[src/rtl/georgios_pkg.sv]
// Shared defaults and the register-select type used by the operand router and register file.
package georgios_pkg;

  localparam int unsigned DefW     = 8;
  localparam int unsigned DefSelW  = 4;
  localparam int unsigned DefNregs = 16;

  typedef logic [DefSelW-1:0] sel_t;

endpackage

[src/rtl/reg_file_responder_enb_edge.sv]
// Enable history flop with rising-edge detect; one go pulse per enable assertion.
module enb_edge (
  input  logic clk,
  input  logic rst_n,
  input  logic enb,
  output logic go
);

  logic enb_q;
  logic enb_d;

  // Next history value is simply the current enable level.
  always_comb begin
    enb_d = enb;
    go    = enb & ~enb_q;
  end

  // History clears on reset so an enable already high at release counts as an edge.
  always_ff @(posedge clk or negedge rst_n) begin
    if (!rst_n) begin
      enb_q <= 1'b0;
    end else begin
      enb_q <= enb_d;
    end
  end

endmodule

[src/rtl/reg_file_responder.sv]
// Register file answering the router's select/enable strobes: two read ports, one write port.
module reg_file_responder
  import georgios_pkg::*;
#(
  parameter int unsigned W     = DefW,
  parameter int unsigned SEL_W = DefSelW,
  parameter int unsigned NREGS = DefNregs
) (
  input  logic             clk,
  input  logic             rst_n,
  input  logic [SEL_W-1:0] x_sel,
  input  logic             x_enb,
  input  logic [SEL_W-1:0] y_sel,
  input  logic             y_enb,
  input  logic [SEL_W-1:0] z_sel,
  input  logic             z_enb,
  input  logic [W-1:0]     z,
  output logic [W-1:0]     x,
  output logic [W-1:0]     y,
  output logic             x_vld,
  output logic             y_vld,
  output logic             z_ack,
  output logic             sel_err
);

  logic go_x, go_y, go_z;
  logic x_in, y_in, z_in;
  logic x_byp, y_byp;

  logic [W-1:0] regs_q [NREGS];
  logic [W-1:0] regs_d [NREGS];
  logic [W-1:0] x_q, x_d, y_q, y_d;
  logic         x_vld_q, x_vld_d;
  logic         y_vld_q, y_vld_d;
  logic         z_ack_q, z_ack_d;
  logic         sel_err_q, sel_err_d;

  enb_edge u_edge_x (
    .clk   (clk),
    .rst_n (rst_n),
    .enb   (x_enb),
    .go    (go_x)
  );

  enb_edge u_edge_y (
    .clk   (clk),
    .rst_n (rst_n),
    .enb   (y_enb),
    .go    (go_y)
  );

  enb_edge u_edge_z (
    .clk   (clk),
    .rst_n (rst_n),
    .enb   (z_enb),
    .go    (go_z)
  );

  // Range checks and same-edge write-to-read bypass.
  always_comb begin
    x_in  = 32'(x_sel) < NREGS;
    y_in  = 32'(y_sel) < NREGS;
    z_in  = 32'(z_sel) < NREGS;
    x_byp = go_z && z_in && (z_sel == x_sel);
    y_byp = go_z && z_in && (z_sel == y_sel);
  end

  // Next state for storage, read data and the single-cycle status pulses.
  always_comb begin
    regs_d = regs_q;
    if (go_z && z_in) begin
      regs_d[z_sel] = z;
    end

    x_d = x_q;
    if (go_x) begin
      x_d = !x_in ? '0 : (x_byp ? z : regs_q[x_sel]);
    end

    y_d = y_q;
    if (go_y) begin
      y_d = !y_in ? '0 : (y_byp ? z : regs_q[y_sel]);
    end

    x_vld_d   = go_x;
    y_vld_d   = go_y;
    z_ack_d   = go_z;
    sel_err_d = (go_x && !x_in) || (go_y && !y_in) || (go_z && !z_in);
  end

  // State registers; reset clears every register and drops any access in flight.
  always_ff @(posedge clk or negedge rst_n) begin
    if (!rst_n) begin
      for (int i = 0; i < int'(NREGS); i++) begin
        regs_q[i] <= '0;
      end
      x_q       <= '0;
      y_q       <= '0;
      x_vld_q   <= 1'b0;
      y_vld_q   <= 1'b0;
      z_ack_q   <= 1'b0;
      sel_err_q <= 1'b0;
    end else begin
      regs_q    <= regs_d;
      x_q       <= x_d;
      y_q       <= y_d;
      x_vld_q   <= x_vld_d;
      y_vld_q   <= y_vld_d;
      z_ack_q   <= z_ack_d;
      sel_err_q <= sel_err_d;
    end
  end

  assign x       = x_q;
  assign y       = y_q;
  assign x_vld   = x_vld_q;
  assign y_vld   = y_vld_q;
  assign z_ack   = z_ack_q;
  assign sel_err = sel_err_q;

endmodule
[config.mk]
export PLATFORM = asap7
export DESIGN_NAME = reg_file_responder
export DESIGN_NICKNAME = d
export VERILOG_FILES = /design/src/rtl/georgios_pkg.sv /design/src/rtl/reg_file_responder_enb_edge.sv /design/src/rtl/reg_file_responder.sv
export SDC_FILE = /design/constraint.sdc
export NUM_CORES = 1
export LEC_CHECK = 0
export ABC_AREA = 1
export BUFFER_PORTS_ARGS = -buffer_cell BUFx2_ASAP7_75t_R
export CORE_MARGIN = 0.5
export CORE_UTILIZATION = 64
export CORNER = TC
export CTS_BUF_LIST = BUFx2_ASAP7_75t_R
export CTS_CLUSTER_SIZE = 30
export DETAILED_ROUTE_END_ITERATION = 16
export GPL_TIMING_DRIVEN = 0
export PLACE_DENSITY = 0.84
export SETUP_SLACK_MARGIN = 15.0
export SYNTH_ARGS = -nofsm -noshare
export SYNTH_HDL_FRONTEND = slang
export SYNTH_SLANG_ARGS = --single-unit
export TNS_END_PERCENT = 5
[constraint.sdc]
# times in ps, capacitances in fF
create_clock -name clk -period 310 [get_ports clk]
set_input_delay 77.5 -clock clk [delete_from_list [all_inputs] [get_ports clk]]
set_output_delay 77.5 -clock clk [all_outputs]
set_load 2 [all_outputs]
# [Yosys cells after proc, flatten, opt, wreduce, memory -nomap -nowiden]
# Index checks and enable logic that the tools add are counted.
# Widths: inputs -> output; s select.
[totals] regBits=150 input_bits=25 elab_cells=53
[op_classes] n_lt_le_gt_ge=4 eq_ne=2 n_mux=11 n_bitwise=9 n_reduce_logical=3
[op_table] op="$bwmux 128" count=1
[op_table] op="$bmux 8 s4" count=2
[op_table] op="$mux 8" count=7
[op_table] op="$demux 8 s4" count=1
[op_table] op="$ge 5x5->1 const B" count=3
[op_table] op="$not 4->5" count=3
[op_table] op="$eq 4x4->1" count=2
[op_table] op="$lt 5x1->1 const B" count=1
[op_table] op="$and 1x1->1" count=3
[op_table] op="$logic_and 1x1->1" count=3
[op_table] op="$not 1->1" count=3

# [Logic depth before layout (Yosys ltp)]
# Gate-level depths: netlist of the first run.
[depth] word_depth=6 ltp_mapped=9

# [By module]
# A second synthesis of the first run with hierarchy kept.
[unflattened] cells_unflattened=1158 hier_area_um2=154.635
[modules_own_cells] mod="reg_file_responder" n_inst=1 cells_per_inst=1149 area_each_um2=152.930
[modules_own_cells] mod="enb_edge" n_inst=3 cells_per_inst=3 area_each_um2=0.569

# [Least setup slack after synthesis of the first run]
# OpenSTA, ideal clock, no wires.
[synth_timing] path_type="input to register" start="in x_sel[3]" end="reg x_q[0] (netlist: x[0])" setup_time_ps=21.4 arrival_ps=239.0 required_ps=288.6 setup_slack_ps=49.7 cell_stages=8 path_buffers=1 path_cell_list="BUFx6f > XOR2x2 > NOR2x2 > NAND2x1 > NOR2x2 > AOI21x1 > OAI21x1 > NAND2x1"
[synth_between] elab_chain_len=5 word_cells_on_any_way=7 cone_classes="eq/ne: 1; mux: 4; bitwise: 1; reduce/logical: 1"
[synth_lines] item="start: declaration" line_no="reg_file_responder.sv:11" text="input logic [SEL_W-1:0] x_sel,"
[synth_lines] item="$not 4->5 (not written as such)" line_no="reg_file_responder.sv:77" text="x_d = !x_in ? '0 : (x_byp ? z : regs_q[x_sel]);"
[synth_lines] item="$bmux 8 s4" line_no="reg_file_responder.sv:77"
[synth_lines] item="$mux 8 (not written as such) (2 in series)" line_no="reg_file_responder.sv:77"
[synth_lines] item="$mux 8 (*)" line_no="reg_file_responder.sv:77"
[synth_lines] item="end signal: assignment" line_no="reg_file_responder.sv:97" text="x_q <= '0;"
[synth_lines] item="end signal: assignment" line_no="reg_file_responder.sv:105" text="x_q <= x_d;"
[synth_lines] item="end: declaration" line_no="reg_file_responder.sv:32" text="logic [W-1:0] x_q, x_d, y_q, y_d;"
# Mark *: on every way between the ends. The rest lies on a longest branch, timed or not. The select of a mux whose other input is x is not followed.
# A chain may end at the register's enable or synchronous reset.

# [Worst setup path in the final report of the first run]
[layout_timing] start="reg u_edge_z.enb_q" end="reg regs_q[94] (netlist bit)"
[layout_between] elab_chain_len=2
[layout_lines] item="start: declaration" line_no="reg_file_responder_enb_edge.sv:9" text="logic enb_q;"
[layout_lines] item="start signal: assignment" line_no="reg_file_responder_enb_edge.sv:23" text="enb_q <= enb_d;"
[layout_lines] item="$not 1->1" line_no="reg_file_responder_enb_edge.sv:15" text="go = enb & ~enb_q;"
[layout_lines] item="$and 1x1->1" line_no="reg_file_responder_enb_edge.sv:15"
[layout_lines] item="via go_z" line_no="reg_file_responder.sv:26" text="logic go_x, go_y, go_z;"
[layout_lines] item="end signal: assignment" line_no="reg_file_responder.sv:104" text="regs_q <= regs_d;"
[layout_lines] item="end: declaration" line_no="reg_file_responder.sv:30" text="logic [W-1:0] regs_q [NREGS];"
# The timed path passes the listed nets, and every way through them passes these cells.

==> results of run 1 <==
[how the worst max path moves through the flow]
stage	startpoint	to	slack, ps	cells after the start
after detailed placement	y_sel[1]	y[6]$_DFFE_PN0P_	-3	9
after floorplan	x_sel[3]	x[0]$_DFFE_PN0P_	50	8
after global placement	rst_n	x[4]$_DFFE_PN0P_	-38	1
after global routing	x[1]$_DFFE_PN0P_	x[1]	21	2
final	u_edge_z.enb_q$_DFF_PN0_	regs_q[94]$_DFFE_PN0P_	32	8
after CTS	x[5]$_DFFE_PN0P_	x[5]	32	2
[kinds of logic (layout without fill, tap and decap cells)]
kind of cell              count (synthesis)  count (layout)  share of synthesized area [%]
xor gates and xnor gates                  8               8                          0.832
DFF                                     150             150                           36.9
other                                     2             151                         0.0567
and+or+nand+nor                         373             373                           21.8
buffers and inverters                   216             293                           10.7
AOI/OAI and AO/OA                       416             416                           29.8
[cell type report]
type                            instances  area share [%]
Multi-Input combinational cell        797            47.2
Sequential cell                       150            33.1
Buffer                                 94            6.38
Tie cell                              151            3.85
Inverter                              122            3.20
Timing Repair Buffer                   45            2.35
Tap cell                              114            1.94
Clock inverter                         15            1.25
Clock buffer                           17           0.722
[layout by cell type (no fill, tap or decap), types with 4 or more instances in the layout]
master	instances
NOR2x1_ASAP7_75t_R	271
OAI21x1_ASAP7_75t_R	192
DFFASRHQNx1_ASAP7_75t_R	150
TIEHIx1_ASAP7_75t_R	150
AO21x1_ASAP7_75t_R	144
INVx1_ASAP7_75t_R	116
BUFx2_ASAP7_75t_R	101
AND2x2_ASAP7_75t_R	54
AOI21x1_ASAP7_75t_R	32
AOI211x1_ASAP7_75t_R	32
BUFx6f_ASAP7_75t_R	28
NAND2x1_ASAP7_75t_R	19
AND3x1_ASAP7_75t_R	16
AO21x2_ASAP7_75t_R	16
BUFx3_ASAP7_75t_R	10
BUFx12f_ASAP7_75t_R	9
INVx2_ASAP7_75t_R	7
INVx5_ASAP7_75t_R	5
BUFx4f_ASAP7_75t_R	4
XNOR2x2_ASAP7_75t_R	4
XOR2x2_ASAP7_75t_R	4
[metrics by stage]
stage	setup TNS, ps	cells	hold WS (ps)	util, %
after global placement	-3914	1464	75.4	70.2
after detailed placement	-3.15	1466	75.2	70.5
final	0	1505	14.6	72.2
after global routing	0	1505	6.76	72.2
after floorplan	0	1314	56.3	-
after CTS	0	1503	0.547	72.1
[what timing repair did]
action                                  in CTS  in global routing
hold endpoints to repair                     3                 11
endpoints found under the setup margin       0                  0
hold buffers                                 5                  2
[registers in the layout, indices dropped and copies added, names as in the netlist]
| signal | count |
|---|---|
| x | 8 |
| u_edge_z.enb_q | 1 |
| y | 8 |
| z_ack | 1 |
| u_edge_x.enb_q | 1 |
| regs_q | 128 |
| y_vld | 1 |
| u_edge_y.enb_q | 1 |
| x_vld | 1 |
[power breakdown]
group	internal, uW	switching (uW)	total (uW)
logic	287	365	653
registers	682	131	812
clock network	85.8	248	333
total	1050	744	1800
[per-layer routing]
| layer | global-route usage (%) | routed length, um | share of wire, % |
|---|---|---|---|
| M5 | 2.90 | 62 | 1.6 |
| M4 | 4.08 | 578 | 15 |
| M6 | 0 | 0 | 0 |
| M7 | 0 | 0 | 0 |
| M2 | 44.3 | 1270 | 34 |
| M3 | 34.8 | 1870 | 49 |
[critical path: stages (launching register included)]
cell                     delay, ps
DFFASRHQNx1_ASAP7_75t_R         72
NAND2x2_ASAP7_75t_R             22
INVx6_ASAP7_75t_R               16
AND3x2_ASAP7_75t_R              35
AND3x1_ASAP7_75t_R              37
BUFx6f_ASAP7_75t_R              28
BUFx12f_ASAP7_75t_R             21
NOR2x1_ASAP7_75t_R              10
AO21x2_ASAP7_75t_R              27
==> metrics list, run 1 <==
* Run status: completed
- Once the clock tree was built, the resizer swapped 0 gates to a different size.
- Final design area excluding fillers: 172 um2
- Share of the synthesized area in the top cell type: 36.9%
- Averaged over all synthesized cells, the footprint is 0.132 um2.
- CTS tree: built
* First-pass GRT wire length: 5690 um
- Data on the critical path arrives at its endpoint at 362 ps.
- For this design the ratio of total power to cell area is 10500 nW/um2.
- For the final database, setup skew stands at 10.0 ps.
- From bottom edge to top edge, the die measures 16.5 um.
- Setup repair after global routing left no endpoint under its margin.
* Violation count after the first detailed-routing iteration: 368
- The post-route netlist has 19.2% of its cells at a drive strength greater than 1.
* Leakage power summed over all cells: 0.112 uW
- DPL Wire Length: 2880 um
- After clock tree synthesis, the clock-pin slew on the worst setup and hold paths is 46 ps.
* Final clock period utilization by the worst path: 89.7%
* Hold wc startpoint: x_enb
- After synthesis, the share of flip-flops with an asynchronous set or reset is 100%.
* Max FO, Critical Path: 10
- Synthesis produced a netlist whose cell count is 1165.
* Remaining global-route overflow: 0
- Kind of end point of the critical path: flop
* Htree depth: 4
- Commonest cells post-synth: NOR2x1_ASAP7_75t_R (271), OAI21x1_ASAP7_75t_R (192), DFFASRHQNx1_ASAP7_75t_R (150), AO21x1_ASAP7_75t_R (144), INVx1_ASAP7_75t_R (116)
* Largest buffer count on any clock path: 2
- Count of vias placed by the detailed router: 11.3k
- For this run, the number of Yosys warnings is 1.
- Overall routing resource usage: 17.5%
* Path depth of the worst reg2reg path: 8
* Worst reg2reg startpoint: u_edge_z.enb_q$_DFF_PN0_
- In the routed design, unresolved DRC markers number 0.
* Floorplan die width: 16.5 um
- FF/Latch Area: 56.9 um2
* Count of input and output buffers: 36
- F_max: 3600 MHz
- The worst register-to-register path has a setup slack of 32 ps.
- Worst min-delay path class: input pin to flop
- Pin count of the biggest net entering global routing: 54
* Skew-Pair Late Insertion Delay: 91 ps
- Buffers inserted during clock tree synthesis total 17.
- Minimum setup slack in the final design: 32.0 ps
- By instance count, the leading cell after synthesis is NOR2x1_ASAP7_75t_R.
- Initial standard-cell utilization of the core: 64.9%
- Number of global-route vias before repair: 9917
- Peak supply drop: 0.00520 V
- In this run, synthesis produced a sequential element count of 150.
- Detailed-router iteration count before antenna repair: 4
- Worst Hold Endpoint: u_edge_x.enb_q$_DFF_PN0_
- Placement Rows: 57
* Overall die area: 273 um2
- Cell at the root of the clock tree: BUFx2_ASAP7_75t_R
* Leading register cell type out of synthesis: DFFASRHQNx1_ASAP7_75t_R
* Post-DRT Antenna Nets: 0
- Dividing the detail-routed via count by the number of cells gives 7.53.
- Measured against its own limit, the worst slew margin works out to 60.9%.
* Dominant cells by area after synthesis: DFFASRHQNx1_ASAP7_75t_R (37%), NOR2x1_ASAP7_75t_R (15%), OAI21x1_ASAP7_75t_R (15%)
- Clk sinks: 150
* Req. time, crit path: 394 ps
* Final wirelength: 3780 um
- Pin placement for this block handled 45 I/O pins.
- Post-CTS setup buffer count: 0
- The setup path with the least slack is of type flop to flop.
- Instance area after placement: 168 um2
* Startpoint type of the worst setup path: flop
- The synthesized netlist contains 30 unique library cells.
- Across the run, the number of max-cap violations was 0.
- Fillers: 1284
- The endpoint identified for the worst register-to-register timing path is regs_q[94]$_DFFE_PN0P_.
* Time the final worst path needs with I/O delays and setup: 278 ps
- Transition time of the tightest slew-check pin: 125 ps
* Total design power: 1800 uW
- After detailed routing, the average wire length per cell comes to 2.51 um.
- Sequential cell area fraction in the yosys report: 36.9%
* Final Hold Violating Endpoints: 0
* Worst setup timing slack at the placement stage: -2.59 ps
* Number of pins exceeding their max-slew limit in the final report: 0
- The region available for standard cell placement spans 238 um2.
- For this run, the post-layout net count is 1403.
- Summing every instance area after synthesis gives 154 um2.
* Number of inserted diodes: 0
* Multi-input gate area: 80.9 um2
* Number of setup violations in the final report: 0
* Worst hold path stage count: 3
* Placer Congestion: 0.634
- Synth-to-Final Area Change: 11.2%
- The largest total area in the synthesized netlist belongs to DFFASRHQNx1_ASAP7_75t_R.
(Power assumes the default switching activity.)
==> inputs of run 2 (changes only) <==
--- a/config.mk
+++ b/config.mk
@@ -16,6 +16,7 @@
 export GPL_TIMING_DRIVEN = 0
 export PLACE_DENSITY = 0.84
 export SETUP_SLACK_MARGIN = 15.0
+export SKIP_LAST_GASP = 1
 export SYNTH_ARGS = -nofsm -noshare
 export SYNTH_HDL_FRONTEND = slang
 export SYNTH_SLANG_ARGS = --single-unit
==> constraint.sdc (replaced) <==
# times in ps, capacitances in fF
create_clock -name clk -period 314 [get_ports clk]
set_input_delay 78.5 -clock clk [delete_from_list [all_inputs] [get_ports clk]]
set_output_delay 78.5 -clock clk [all_outputs]
set_load 2 [all_outputs]
==> run 2 against run 1 <==
  * Via count about the same
  * Count of clock-buffer cells in the layout unchanged
  * Cell count unchanged
  * Total power shrank 1.3%
  * Clock power fell by 2%
  * Die area did not move
  * Critical path depth fell by 6
  * Critical path type is now flop to output pin
  * Critical endpoint is now x[1]
==> metrics list, run 2 (synthesis results as in run 1) <==
- The run finished with clean final reports.
* Htree depth: 4
* Initial standard-cell utilization of the core: 64.9%
* Worst slew margin relative to its limit: 59.9%
* Req. time, crit path: 236 ps
- Floorplan die width: 16.5 um
* Design internal power: 1040 uW
- Number of setup violations in the final report: 0
* Combinational fraction of design power: 36.3%
- Ratio of total power to cell area: 10300 nW/um2
- Flip-flop count of the largest register, all copies and words added: 128
* Transition time of the tightest slew-check pin: 128 ps
- The initialized floorplan defines 57 standard-cell rows.
- Layout cell share with drive strength beyond 1: 19.2%
* Die Y: 16.5 um
- CTS buffer count: 17
- Between clock sinks in the finished design, the worst skew comes to 9.39 ps.
* CTS tree: built
- Entering global routing, the biggest net connects 54 pins.
- Number of pins exceeding their max-slew limit in the final report: 0
* Highest-count cells in the layout ignoring fill and taps: NOR2x1_ASAP7_75t_R (271), OAI21x1_ASAP7_75t_R (192), DFFASRHQNx1_ASAP7_75t_R (150), TIEHIx1_ASAP7_75t_R (150), AO21x1_ASAP7_75t_R (144)
- Post-CTS setup buffer count: 0
- Largest buffer count on any clock path: 2
* Placer Congestion: 0.634
* Synth-to-Final Area Change: 11.2%
- Detailed-router iteration count before antenna repair: 4
* Leakage power summed over all cells: 0.112 uW
- Number of vias per cell: 7.53
- Worst setup path category: flop to output pin
- Worst hold slack: 16.1 ps
- The routed design has 3780 um of wire.
- Path depth of the worst reg2reg path: 8
* Count of input and output buffers: 36
* Final clock period utilization by the worst path: 88.4%
- After clock tree synthesis, the clock-pin slew on the worst setup and hold paths is 48 ps.
- The layout has 1285 filler cells.
- Across the run, the number of max-cap violations was 0.
* DR WL M3: 1870 um
- Count of pins on the block boundary: 45
* Overall die area: 273 um2
- After detailed routing, the average wire length per cell comes to 2.51 um.
- Net switching power of the design: 733 uW
* Cell at the root of the clock tree: BUFx2_ASAP7_75t_R
* Overall routing resource usage: 17.5%
- Startpoint type of the worst setup path: flop
* Final Hold Violating Endpoints: 0
- In this run the worst path has a maximum fanout of 2.
- Post-DRT Antenna Nets: 0
- The via count of the first global-routing pass was 9912.
- The share of total power dissipated in the clock network is 18.5%.
- The worst register-to-register path has a setup slack of 38 ps.
- The critical path starts at x[1]$_DFFE_PN0P_.
- Setup repair after global routing left no endpoint under its margin.
- Counting every sink on the clock net gives 150.
- Number of inserted diodes: 0
- In this run the critical register-to-register path is launched from u_edge_z.enb_q$_DFF_PN0_.
- Skew-Pair Late Insertion Delay: 89 ps
- Remaining global-route overflow: 0
- At the end of the flow, the number of nets in the layout was 1403.
- The first routing iteration left 333 violations.
- Worst EP arrival: 199 ps
- Final routed DRC violation total: 0
- Highest metal layer used by the detailed router: M5
* Reg-to-reg endpoint: regs_q[94]$_DFFE_PN0P_
* First-pass GRT wire length: 5680 um
- Top reg by flops: regs_q
- Setup_tns: 0 ps
- Part of the power in registers: 45.2%
- Fraction of power spent switching nets: 41.3%
- The detailed router placed 11.3k vias in this run.
* Most common cell after layout, fill and taps aside: NOR2x1_ASAP7_75t_R
* Worst min-delay path class: input pin to asynchronous set/reset pin
* DPL Wire Length: 2880 um
- After detailed routing, the wire length on M2 is 1270 um.
- Static timing analysis puts the maximum clock frequency at 3600 MHz.
- The worst setup path is captured at an output pin.
- IR analysis of the VDD net gives a maximum drop of 0.00512 V.
- M4 layer wire length in the routed design: 572 um
- Time the final worst path needs with I/O delays and setup: 278 ps
* Area of the core: 238 um2
==> run 2: cell counts in the layout (fill, tap and decap cells not counted) <==
Identical to the previous run, type by type.
==> run 2: worst max path at each step <==
stage	endpoint	slack, ps	depth (start not counted)
4_1_cts	x[5]	35	2
6_report	x[1]	36	2
2_1_floorplan	x[0]$_DFFE_PN0P_	53	8
5_1_grt	x[1]	24	2
3_5_place_dp	y[6]$_DFFE_PN0P_	0.4	9
3_3_place_gp	x[4]$_DFFE_PN0P_	-35	1
==> run 2: power groups by stage <==
stage | registers (uW) | logic, uW | clock network, uW
2_1_floorplan | 792 | 539 | 0
5_1_grt | 807 | 671 | 346
4_1_cts | 799 | 637 | 328
3_5_place_dp | 815 | 635 | 0
3_3_place_gp | 816 | 621 | 0
6_report | 802 | 644 | 328
==> run 2: critical path, cell delays in order, from the launching register on <==
cell and delay, ps:
DFFASRHQNx1_ASAP7_75t_R 75, INVx1_ASAP7_75t_R 13, BUFx2_ASAP7_75t_R 22
==> run 2: timing repair <==
item / CTS / global route
hold buffers: 4 / 3
endpoints found under the hold margin: 3 / 10
resized for setup: 0 / 0
==> run 2: layout make-up <==
cell class / count / area [um2] / share of cell area (%)
Tie cell: 151 / 6.60 / 3.85
Buffer: 94 / 10.9 / 6.38
Tap cell: 114 / 3.32 / 1.94
Clock inverter: 15 / 2.14 / 1.25
Multi-Input combinational cell: 797 / 80.9 / 47.2
Sequential cell: 150 / 56.9 / 33.1
Clock buffer: 17 / 1.24 / 0.722
Timing Repair Buffer: 45 / 4.04 / 2.35
Inverter: 122 / 5.48 / 3.20
==> run 2: layer usage <==
metal | global-route usage [%] | vias to the layer above
M1 | - | 4032
M2 | 44.3 | 6210
M3 | 34.8 | 1022
M4 | 4.08 | 70
M5 | 2.90 | 0
M6 | 0 | 0
M7 | 0 | -
==> run 2: metrics by stage <==
stage / worst slack, ps / total power, uW / utilization (%) / cell area, um2 / instances
detailed placement: 0.409 / 1450 / 70.5 / 168 / 1466
global route: 23.5 / 1820 / 72.2 / 172 / 1505
global placement: -34.8 / 1440 / 70.2 / 167 / 1464
CTS: 35.3 / 1760 / 72.1 / 171 / 1502
floorplan: 52.7 / 1330 / - / 161 / 1314
finish: 36.5 / 1770 / 72.2 / 172 / 1505
